## src/rtl/seq_stream_ctrl.sv

```systemverilog
// Stimulus sequencer for the serial sequence detector: latches a word and streams it MSB-first
// with a divided step clock, counting detector matches sampled once per bit.
module seq_stream_ctrl #(
  parameter int P_WORD_W = 16,
  parameter int P_LEN_W  = 5,
  parameter int P_HALF   = 25_000_000,
  parameter int P_CNT_W  = 8
) (
  input  logic                clk,
  input  logic                rst_n,
  input  logic                start,
  input  logic                abort,
  input  logic [P_WORD_W-1:0] word_in,
  input  logic [P_LEN_W-1:0]  len_in,
  input  logic                det_equal,
  output logic                seq_out,
  output logic                seq_clk,
  output logic                busy,
  output logic                done,
  output logic [P_CNT_W-1:0]  match_cnt
);

  localparam int                 LP_HC_W      = (P_HALF > 1) ? $clog2(P_HALF) : 1;
  localparam logic [LP_HC_W-1:0] LP_HALF_LAST = LP_HC_W'(P_HALF - 1);
  localparam logic [P_LEN_W-1:0] LP_MAX_LEN   = P_LEN_W'(P_WORD_W);

  typedef enum logic [1:0] {
    S_IDLE,
    S_LOAD,
    S_SHIFT,
    S_DONE
  } state_t;

  state_t                r_state;
  logic [P_WORD_W-1:0]   r_shift;
  logic [P_LEN_W-1:0]    r_len;
  logic [P_LEN_W-1:0]    r_bits_left;
  logic [LP_HC_W-1:0]    r_half_cnt;
  logic                  r_seq_out;
  logic                  r_seq_clk;
  logic                  r_busy;
  logic                  r_done;
  logic [P_CNT_W-1:0]    r_match_cnt;

  logic [P_LEN_W-1:0]    w_len;
  logic [P_WORD_W-1:0]   w_aligned;
  logic                  w_abort_act;

  always_comb begin
    w_len = len_in;
    if (len_in == '0 || len_in > LP_MAX_LEN) w_len = LP_MAX_LEN;
  end

  // Left-align the word so the next bit to send is always the shadow register MSB.
  assign w_aligned   = word_in << (LP_MAX_LEN - w_len);
  assign w_abort_act = abort && (r_state == S_LOAD || r_state == S_SHIFT);

  always_ff @(posedge clk or negedge rst_n) begin
    if (!rst_n) begin
      r_state     <= S_IDLE;
      r_shift     <= '0;
      r_len       <= '0;
      r_bits_left <= '0;
      r_half_cnt  <= '0;
      r_seq_out   <= 1'b0;
      r_seq_clk   <= 1'b0;
      r_busy      <= 1'b0;
      r_done      <= 1'b0;
      r_match_cnt <= '0;
    end else begin
      r_done <= 1'b0;
      if (w_abort_act) begin
        r_state    <= S_IDLE;
        r_seq_clk  <= 1'b0;
        r_busy     <= 1'b0;
        r_half_cnt <= '0;
      end else begin
        unique case (r_state)
          S_IDLE: begin
            if (start && !abort) begin
              r_shift     <= w_aligned;
              r_len       <= w_len;
              r_match_cnt <= '0;
              r_busy      <= 1'b1;
              r_state     <= S_LOAD;
            end
          end
          S_LOAD: begin
            r_seq_out   <= r_shift[P_WORD_W-1];
            r_shift     <= r_shift << 1;
            r_bits_left <= r_len;
            r_seq_clk   <= 1'b0;
            r_half_cnt  <= '0;
            r_state     <= S_SHIFT;
          end
          S_SHIFT: begin
            if (r_half_cnt == LP_HALF_LAST) begin
              r_half_cnt <= '0;
              r_seq_clk  <= ~r_seq_clk;
              if (!r_seq_clk) begin
                // Rising step: det_equal still reflects the detector's pre-edge state.
                if (det_equal && r_match_cnt != '1) r_match_cnt <= r_match_cnt + 1'b1;
              end else begin
                r_bits_left <= r_bits_left - 1'b1;
                if (r_bits_left == P_LEN_W'(1)) begin
                  r_state <= S_DONE;
                  r_done  <= 1'b1;
                  r_busy  <= 1'b0;
                end else begin
                  r_seq_out <= r_shift[P_WORD_W-1];
                  r_shift   <= r_shift << 1;
                end
              end
            end else begin
              r_half_cnt <= r_half_cnt + 1'b1;
            end
          end
          S_DONE: begin
            r_state <= S_IDLE;
          end
          default: begin
            r_state <= S_IDLE;
          end
        endcase
      end
    end
  end

  assign seq_out   = r_seq_out;
  assign seq_clk   = r_seq_clk;
  assign busy      = r_busy;
  assign done      = r_done;
  assign match_cnt = r_match_cnt;

endmodule
```

## config.mk

```make
export PLATFORM = ihp-sg13g2
export DESIGN_NAME = seq_stream_ctrl
export DESIGN_NICKNAME = d
export VERILOG_FILES = /design/src/rtl/seq_stream_ctrl.sv
export SDC_FILE = /design/constraint.sdc
export NUM_CORES = 1
export LEC_CHECK = 0
export BUFFER_PORTS_ARGS = -buffer_cell sg13g2_buf_2
export CORE_AREA = 18 18 149 152
export DETAILED_ROUTE_END_ITERATION = 10
export DIE_AREA = 0 0 167 170
export GPL_TIMING_DRIVEN = 1
export PLACE_DENSITY = 0.7
export REMOVE_ABC_BUFFERS = 1
export SYNTH_ARGS = -nofsm -noshare
export SYNTH_HDL_FRONTEND = slang
export SYNTH_SLANG_ARGS = --single-unit
```

## constraint.sdc

```tcl
create_clock -name clk -period 1.4 [get_ports clk]
set_input_delay 0.42 -clock clk [delete_from_list [all_inputs] [get_ports clk]]
set_output_delay 0.42 -clock clk [all_outputs]
set_load 0.05 [all_outputs]
```

Yosys cells after proc, flatten, opt, wreduce, memory -nomap -nowiden
Index checks and enable logic that the tools add are counted.
- add/sub/neg operators: 4
- $mul: 0
- divide/modulo/power cells: 0
- magnitude comparators: 1
- equal/unequal tests: 16
- shifts and indexed selects: 1
- multiplexer cells: 41
- bitwise gates (word level): 2
- reductions and logical operators: 21
- operator list (cell ; count):
    16-bit 2-to-1 mux ; 4
    25-bit 2-to-1 mux ; 2
    25-bit case mux with 2 select lines ; 1
    16-bit case mux with 3 select lines ; 1
    8-bit 2-to-1 mux ; 4
    25-bit by 1-bit adder with 25-bit output (second input constant) ; 1
    25-bit equality test (second input constant) ; 1
    8-bit case mux with 2 select lines ; 1
    16-bit by 5-bit left shift with 16-bit output ; 1
    1-bit 2-to-1 mux ; 15
    5-bit 2-to-1 mux ; 3
    6-bit AND reduction ; 2
    2-bit 2-to-1 mux ; 5
    5-bit case mux with 2 select lines ; 1
    5-bit AND reduction ; 2
    3-bit nonzero test ; 3
    8-bit by 1-bit adder with 8-bit output (second input constant) ; 1
    2-bit inequality test (second input constant) ; 4
    8-bit inequality test (second input constant) ; 1
    2-bit case mux with 4 select lines ; 1
    4-bit AND reduction ; 2
    3-bit by 2-bit inequality test with 1-bit output (second input constant) ; 2
    3-bit inequality test (second input constant) ; 2
    1-bit case mux with 2 select lines ; 3
    16 further kinds ; 23
- register bits: 65
- latch bits: 0
- memory bits (writable): 0
- ROM bits: 0
- input port bits: 26
- output and inout bits: 12
- word-level logic and storage cells: 96
- memories kept: 0

Longest topological paths before layout
Gate-level depths: netlist of run 1.
- word-level depth: 7
- depth in mapped cells: 10
- mapped depth without buffers: 6

Worst setup path after synthesis of run 1
OpenSTA, ideal clock, no wires.
- kind: in2reg
- start point: input port len_in[2]
- end point: register r_shift[10]
- library setup time: 0.126 ns
- arrival: 1.361 ns
- slack: -0.087 ns
- stages on the path: 9
- cell sequence: buf_4 > or3_1 > buf_4 > and2_1 > and2_1 > buf_1 > mux2_1 > a221oi_1 > o21ai_1
- cells in the longest elaborated chain, start to end: 7
- elaborated cells on any way between the ends: 8
- classes of those cells: add/sub: 1; order compare: 1; shift: 1; mux: 3; reduce/logical: 2
- RTL lines (what ; line ; RTL):
    from (decl) ; 14 ; input logic [P_LEN_W-1:0] len_in,
    5-bit greater-than comparator / 5-bit logical NOT (equally long branches) ; 51 ; if (len_in == '0 || len_in > LP_MAX_LEN) w_len = LP_MAX_LEN;
    1-bit logical OR ; 51 ;
    5-bit 2-to-1 mux * ; 51 ;
    5-bit subtractor * ; 55 ; assign w_aligned = word_in << (LP_MAX_LEN - w_len);
    16-bit by 5-bit left shift with 16-bit output * ; 55 ;
    16-bit 2-to-1 mux * ; 80 ; if (start && !abort) begin
    16-bit case mux with 3 select lines * ; 78 ; unique case (r_state)
    to (signal assigned) ; 81 ; r_shift <= w_aligned;
    to (signal assigned) ; 90 ; r_shift <= r_shift << 1;
    to (signal assigned) ; 111 ; r_shift <= r_shift << 1;
    to (decl) ; 35 ; logic [P_WORD_W-1:0] r_shift;
Every way passes the cells marked *; elsewhere a longest branch is shown, timed or not. The select of a mux whose other input is x is not followed.
A chain may end at the register's enable or synchronous reset.

Worst setup path after layout of run 1
- start point: register r_half_cnt[12]
- end point: register r_match_cnt[2], in the netlist match_cnt[2]
- cells in the longest elaborated chain, start to end: 3
- RTL lines (what ; line ; RTL):
    from (decl) ; 38 ; logic [LP_HC_W-1:0] r_half_cnt;
    from (signal assigned) ; 115 ; r_half_cnt <= r_half_cnt + 1'b1;
    25-bit equality test ; 97 ; if (r_half_cnt == LP_HALF_LAST) begin
    2-bit by 1-bit inequality test with 1-bit output (no line) ; - ;
    6-bit AND reduction (no line) ; - ;
    to (signal assigned) ; 102 ; if (det_equal && r_match_cnt != '1) r_match_cnt <= r_match_cnt + 1'b1;
    to (decl) ; 43 ; logic [P_CNT_W-1:0] r_match_cnt;
No other way between the ends.

==> reports/results.txt, run 1 <==
clock tree from TritonCTS -> built
drt via density -> 6.47
ant diodes -> 0
Yosys cell types -> 36
DR WL/cell -> 23.2 um
Avg Cell Area, Syn -> 14.6 um^2
Ports -> 38
commonest cells after routing, fill and taps aside -> 120 x buf_1, 68 x buf_2, 67 x o21ai_1
sequential element share of the synthesized area -> 38.7%
drt drc -> 0
startpoint types -> register
CTS Hold Buffers Added -> 0
Inst Count DP -> 706
crit-path max FO -> 7
nets -> 763
Psw -> 1.13 mW
Synth area leader -> dfrbpq_1
Max-Cap Viols -> 0
initial antenna violation count -> 0
CTS Buf Count -> 17
Fin. Hold Viols -> 0
final cell count without fillers -> 750
Slew @ Worst Pin -> 238 ps
Critical Path AT -> 1620 ps
Hold WC Path Type -> register to register
Max stage delay on crit path -> 260 ps
Pre-Repair DR Iteration Count -> 4
Comb power frac -> 15.9%
FF+latch area -> 3190 um^2
status -> finished with violations
std cell rows -> 35
Period minus WS final -> 1390 ps
Flop pwr share -> 56.3%
crit path cell chain -> and4_2 -> and3_1 -> and4_2 -> buf_2 -> nand4_1 -> a21o_1 -> a21o_1
pins over their fanout limit -> 1
GRT Residual Overflow -> 0
fill count -> 942
All-Layer GR Usage -> 8.45%
failing checks -> fanout limit
largest cells by area after synthesis -> dfrbpq_1 39%, o21ai_1 7.4%, mux2_1 4.4%, a22oi_1 3.8%, nand2_1 3.7%
core area -> 17,300 um^2
area grow syn2layout -> 21.5%
H-tree depth -> 4
clock root cell -> buf_4
Top Usage Layer GRT -> Metal2
placed inst area -> 9330 um^2
Peak VDD IR -> 12.8 mV
#FFs+latches synth -> 65
routed wire length -> 17,400 um
via count -> 4,853
worst hold margin -> 289 ps
Pint -> 4.09 mW
pin count of the biggest net entering global routing -> 17
Clk pwr share -> 27.8%
Power Dens Cells -> 522 nW/um^2
share of post-route cells with drive strength above 1 -> 15.5%
Die Span X -> 167 um
Worst path slowest cell -> and4_2
DIE AREA -> 28,400 um^2
GRT Metal3 Usage -> 12.3%
clock-pin transition on the worst setup and hold timing paths -> 30 ps
GPL Wtd Cong -> 0.533
clk sinks -> 65
Overall Power -> 5.22 mW
Final setup viols -> 0
Metal4 Usage GRT -> 0.197%
final instance area -> 9990 um^2
commonest non-fill, non-tap cell in the layout -> buf_1
Slew headroom -> 90.5%
Cells after Synth -> 564
Final Cycle Share -> 99.4%
Lkg Pwr -> 512 nW
Layout Utilization -> 57.8%
Setup crit end kind -> register
GRT Metal2 Usage -> 22.7%
clk_skew -> 14.4 ps
Worst-Skew Late Latency -> 340 ps
Sw Ratio -> 21.7%
die height -> 170 um
DR iter-0 viols -> 253
post-synth top area share -> 38.7%
WP data required -> 1630 ps
Final HPWL DP -> 13,600 um
unrepaired setup endpoints after global routing -> true
first-pass GRT wire length -> 28,200 um
setup ws final -> 9.04 ps
Port Buffers -> 37
Setup WS pre-CTS -> -220 ps
area of the multi-input gates -> 4400 um^2
setup TNS -> 0 ps
critical path type -> register to register
post-route ant nets -> 0
# Taps -> 0
fmax -> 0.719 GHz
vias in the first global route -> 4,637
Synth warnings -> 1
initial core utilization -> 47.6%
Pins Over Slew Limit -> 0
Mapped Area -> 8230 um^2
maximum buffer depth of the clock tree -> 2
==> Yosys cell counts, drive strengths merged <==
cell / instances
mux2: 20
or4: 2
and3: 10
nor2b: 6
and4: 9
or3: 4
nand3: 28
o21ai: 67
xnor2: 4
xor2: 5
nand2b: 22
and2: 20
a22oi: 29
buf: 47
nor2: 43
or2: 6
nand2: 42
a21o: 15
mux4: 3
nor4: 7
a21oi: 31
nor3: 11
a221oi: 17
nand4: 14
dfrbpq: 65
nand3b: 4
inv: 33
==> path summary, 6_finish.rpt <==
check / cells past startpoint / end / startpoint / slack [ps]
max: 7 / match_cnt[2] / r_half_cnt[12] / 9
min: 2 / r_shift[1] / r_shift[1] / 290
max reg2reg: 7 / match_cnt[2] / r_half_cnt[12] / 9
min reg2reg: 2 / r_shift[1] / r_shift[1] / 290
max in group asynchronous: 3 / r_len[3] / rst_n / 700
min in group asynchronous: 1 / match_cnt[2] / rst_n / 330
==> logic make-up (layout without fill, tap and decap cells) <==
kind of cell	after synthesis	count (layout)	share of synthesized area [%]
buf+inv	80	266	8.40
xor+xnor	9	9	1.59
flops	65	65	38.7
compound gates	159	159	20.0
simple gates	228	228	25.5
mux	23	23	5.80
==> state kept, by name, summed over array words and instances, names as in the netlist <==
signal       cells
seq_clk          1
r_shift         16
r_bits_left      5
seq_out          1
r_state          2
busy             1
r_len            5
r_half_cnt      25
match_cnt        8
done             1
==> final cells by class <==
cell class	count	share of cell area, %
Multi-Input combinational cell	419	44.1
Clock buffer	17	3.92
Clock inverter	15	0.817
Inverter	33	1.80
Sequential cell	65	31.9
Timing Repair Buffer	201	17.5
==> what timing repair did <==
item,in CTS,in global routing
pin swaps,5,7
setup buffers,5,8
resized for setup,4,21
setup endpoints to repair,8,38
==> layer usage <==
layer / share of wire (%) / vias up / wire, um
Metal5: 0.21 / - / 37
Metal4: 5.7 / 8 / 986
Metal3: 42 / 197 / 7380
Metal2: 52 / 2213 / 8980
Metal1: - / 2435 / -
==> critical path, delay by kind of cell, from the launching register on <==
| family | cells | cell delay, ps |
|---|---|---|
| AO/OA/AOI/OAI | 2 | 260 |
| buffers and inverters | 1 | 130 |
| flip-flops | 1 | 180 |
| AND/OR/NAND/NOR | 4 | 720 |
==> power groups by stage <==
stage / clock network, mW / registers, mW / logic (mW)
floorplan: 0 / 2.96 / 0.425
global placement: 0 / 2.96 / 0.780
detailed placement: 0 / 2.96 / 0.799
CTS: 1.47 / 2.94 / 0.808
global route: 1.56 / 2.96 / 0.923
finish: 1.45 / 2.94 / 0.830
Note: power is estimated with default switching activity, not from simulation.
==> inputs of run 2 (changes only) <==
Settings changed: ABC_AREA from default to 1, CORE_AREA 18 18 149 152 to 18 18 139 142, DIE_AREA 0 0 167 170 to 0 0 157 160, PLACE_DENSITY 0.7 to 0.71.
==> run 2 against run 1 <==
The flow finishes with violations (fanout limit, setup timing). Cell count decreased by 4.1%. Die area decreased by 12%. Via count decreased by 13%. Cell area decreased by 8.4%. Fmax decreased by 4.0%. Synthesized area decreased by 15%. Utilization increased by 5.0 points. Clock power about the same. Routed wire length decreased by 14%. Worst hold slack got worse by 21 ps. Clock-buffer cell count unchanged.
==> reports/results.txt, run 2 <==
CTS Hold Buffers Added -> 0 (unchanged)
Setup crit end kind -> register
area grow syn2layout -> 30.3%
setup ws final -> -49.4 ps (-58.4 ps)
core area -> 14,600 um^2 (-16%)
Biggest register -> r_half_cnt
Metal3 Routed Length -> 6230 um (-16%)
Metal2 WL -> 7950 um (-11%)
Ports -> 38 (unchanged)
most numerous cell in the Yosys netlist -> nand2_1
pins over their fanout limit -> 1 (unchanged)
ant diodes -> 0 (unchanged)
crit path cell chain -> nand2_2 -> nor2_2 -> buf_2 -> nand4_1 -> nor3_2 -> nand4_1 -> nor3_2 -> nand3_1 -> buf_2 -> nand2_2 -> a21oi_2
Inst Count DP -> 661 (-6.4%)
Worst-Skew Late Latency -> 340 ps (about the same)
sequential element share of the synthesized area -> 45.3% (+6.6 points)
startpoint types -> register
Final HPWL DP -> 11,000 um (-20%)
die height -> 160 um (-5.9%)
Final Cycle Share -> 104% (+4.2 points)
Max-Cap Viols -> 0 (unchanged)
Peak VDD IR -> 16.6 mV (+29%)
fmax -> 0.690 GHz (-4.0%)
DR iter-0 viols -> 214 (-15%)
post-route ant nets -> 0 (unchanged)
clock-pin transition on the worst setup and hold timing paths -> 30 ps (about the same)
Period minus WS final -> 1450 ps (+58.4 ps)
Synth Flop Type -> dfrbpq_1
Mapped Area -> 7030 um^2 (-15%)
largest cells by area after synthesis -> dfrbpq_1 45%, nand2_1 8.8%, o21ai_1 8.1%, nor2_1 6.8%, a21oi_1 6.7%
#FFs+latches synth -> 65 (unchanged)
DR WL/cell -> 20.8 um (-10%)
critical path type -> register to register
Post-synth top cells -> 85 x nand2_1, 66 x nor2_1, 65 x dfrbpq_1
Synth warnings -> 1 (unchanged)
Yosys cell types -> 26 (-28%)
Avg Cell Area, Syn -> 13.4 um^2 (-8.2%)
clock root cell -> buf_4
via count -> 4,240 (-13%)
GRT Residual Overflow -> 0 (unchanged)
first-pass GRT wire length -> 23,400 um (-17%)
Critical Path AT -> 1670 ps (+50 ps)
Max stage delay on crit path -> 190 ps (-70 ps)
placed inst area -> 8150 um^2 (-13%)
pin count of the biggest net entering global routing -> 17 (unchanged)
share of post-route cells with drive strength above 1 -> 22.8% (+7.3 points)
Metal4 Wirelength -> 783 um (-21%)
GPL Wtd Cong -> 0.513 (-3.6%)
drt via density -> 5.90 (-8.9%)
WP data required -> 1620 ps (about the same)
final cell count without fillers -> 719 (-4.1%)
nets -> 732 (-4.1%)
clk sinks -> 65 (unchanged)
FF+latch area -> 3190 um^2 (about the same)
Fin. Hold Viols -> 0 (unchanged)
Final setup viols -> 12 (+12)
initial antenna violation count -> 0 (unchanged)
initial core utilization -> 48.2% (+0.59 points)
Layout Utilization -> 62.8% (+5.0 points)
# Taps -> 0 (unchanged)
Largest register FFs -> 25 (unchanged)
Slew @ Worst Pin -> 305 ps (+66.9 ps)
fill count -> 780 (-17%)
DIE AREA -> 25,100 um^2 (-12%)
Cells after Synth -> 525 (-6.9%)
Worst path slowest cell -> dfrbpq_2
Port Buffers -> 37 (unchanged)
clock tree from TritonCTS -> built
vias in the first global route -> 4,062 (-12%)
Power Dens Cells -> 792 nW/um^2 (+52%)
unrepaired setup endpoints after global routing -> true
commonest non-fill, non-tap cell in the layout -> buf_1
All-Layer GR Usage -> 7.92% (-0.53 points)
failing checks -> fanout limit, setup timing
commonest cells after routing, fill and taps aside -> 112 x buf_1, 78 x inv_1, 70 x nand2_1
Synth area leader -> dfrbpq_1
status -> finished with violations
CTS Buf Count -> 17 (unchanged)
Hold WC Path Type -> primary input to register
Die Span X -> 157 um (-6.0%)
post-synth top area share -> 45.3% (+6.6 points)
Pre-Repair DR Iteration Count -> 5 (+1)
routed wire length -> 15,000 um (-14%)
maximum buffer depth of the clock tree -> 2 (unchanged)
Slew headroom -> 87.8% (-2.7 points)
std cell rows -> 32 (-8.6%)
Pins Over Slew Limit -> 0 (unchanged)
drt drc -> 0 (unchanged)
final instance area -> 9160 um^2 (-8.4%)
crit-path max FO -> 4 (-3)
Lkg Pwr -> 392 nW (-23%)
area of the multi-input gates -> 3470 um^2 (-21%)
clk_skew -> 3.64 ps (-10.7 ps)
H-tree depth -> 4 (unchanged)
[run 2: logic make-up (layout without fill, tap and decap cells)]
logic type             after synthesis  after routing  share of synthesized area (%)
DFF                                 65             65                           45.3
buffers and inverters               91            285                           8.44
muxes                                3              3                          0.775
and+or+nand+nor                    234            234                           27.6
AOI/OAI and AO/OA                  132            132                           17.8
[run 2: path summary, 6_finish.rpt]
path / cells past startpoint / to / start / slack, ps
worst max-delay path: 11 / r_half_cnt[21] / r_half_cnt[0] / -50
worst max register to register: 11 / r_half_cnt[21] / r_half_cnt[0] / -50
worst min-delay path: 2 / r_state[1] / abort / 270
min in group asynchronous: 2 / r_shift[6] / rst_n / 430
max in group asynchronous: 3 / r_shift[5] / rst_n / 690
worst min register to register: 2 / busy / busy / 300
[run 2: layout make-up]
| type | instances | share of cell area [%] |
|---|---|---|
| Clock buffer | 17 | 4.28 |
| Timing Repair Buffer | 183 | 17.8 |
| Sequential cell | 65 | 34.8 |
| Clock inverter | 15 | 0.892 |
| Inverter | 70 | 4.38 |
| Multi-Input combinational cell | 369 | 37.8 |
[run 2: per-layer routing]
| layer | global-route usage, % | share of wire, % |
|---|---|---|
| Metal4 | 0.177 | 5.2 |
| Metal2 | 19.9 | 53 |
| Metal3 | 12.3 | 42 |
| Metal5 | 0 | 0.0067 |
[run 2: critical path, delay by kind of cell, from the launching register on]
family	cells	cell delay, ps
flops	1	190
compound gates	1	30
simple gates	8	900
buf+inv	2	220
[run 2: timing repair]
action / in CTS / in global routing
setup endpoints to repair: 10 / 49
resized for setup: 8 / 64
pin swaps: 6 / 20
setup buffers: 9 / 20
[run 2: where the power goes]
| part | internal [mW] | total (mW) | switching (mW) |
|---|---|---|---|
| clock | 0.893 | 1.46 | 0.568 |
| combinational | 1.03 | 2.40 | 1.38 |
| sequential | 3.19 | 3.39 | 0.200 |
[run 2: stage by stage]
step	setup TNS, ps	hold WS (ps)	power, mW	setup WS, ps
final	-352	268	7.25	-49.4
after global routing	-4210	256	7.62	-172
after CTS	-227	255	6.89	-66.0
after detailed placement	-3010	287	5.41	-214
after global placement	-2040	280	5.35	-166
after floorplan	-17540	268	4.52	-1030
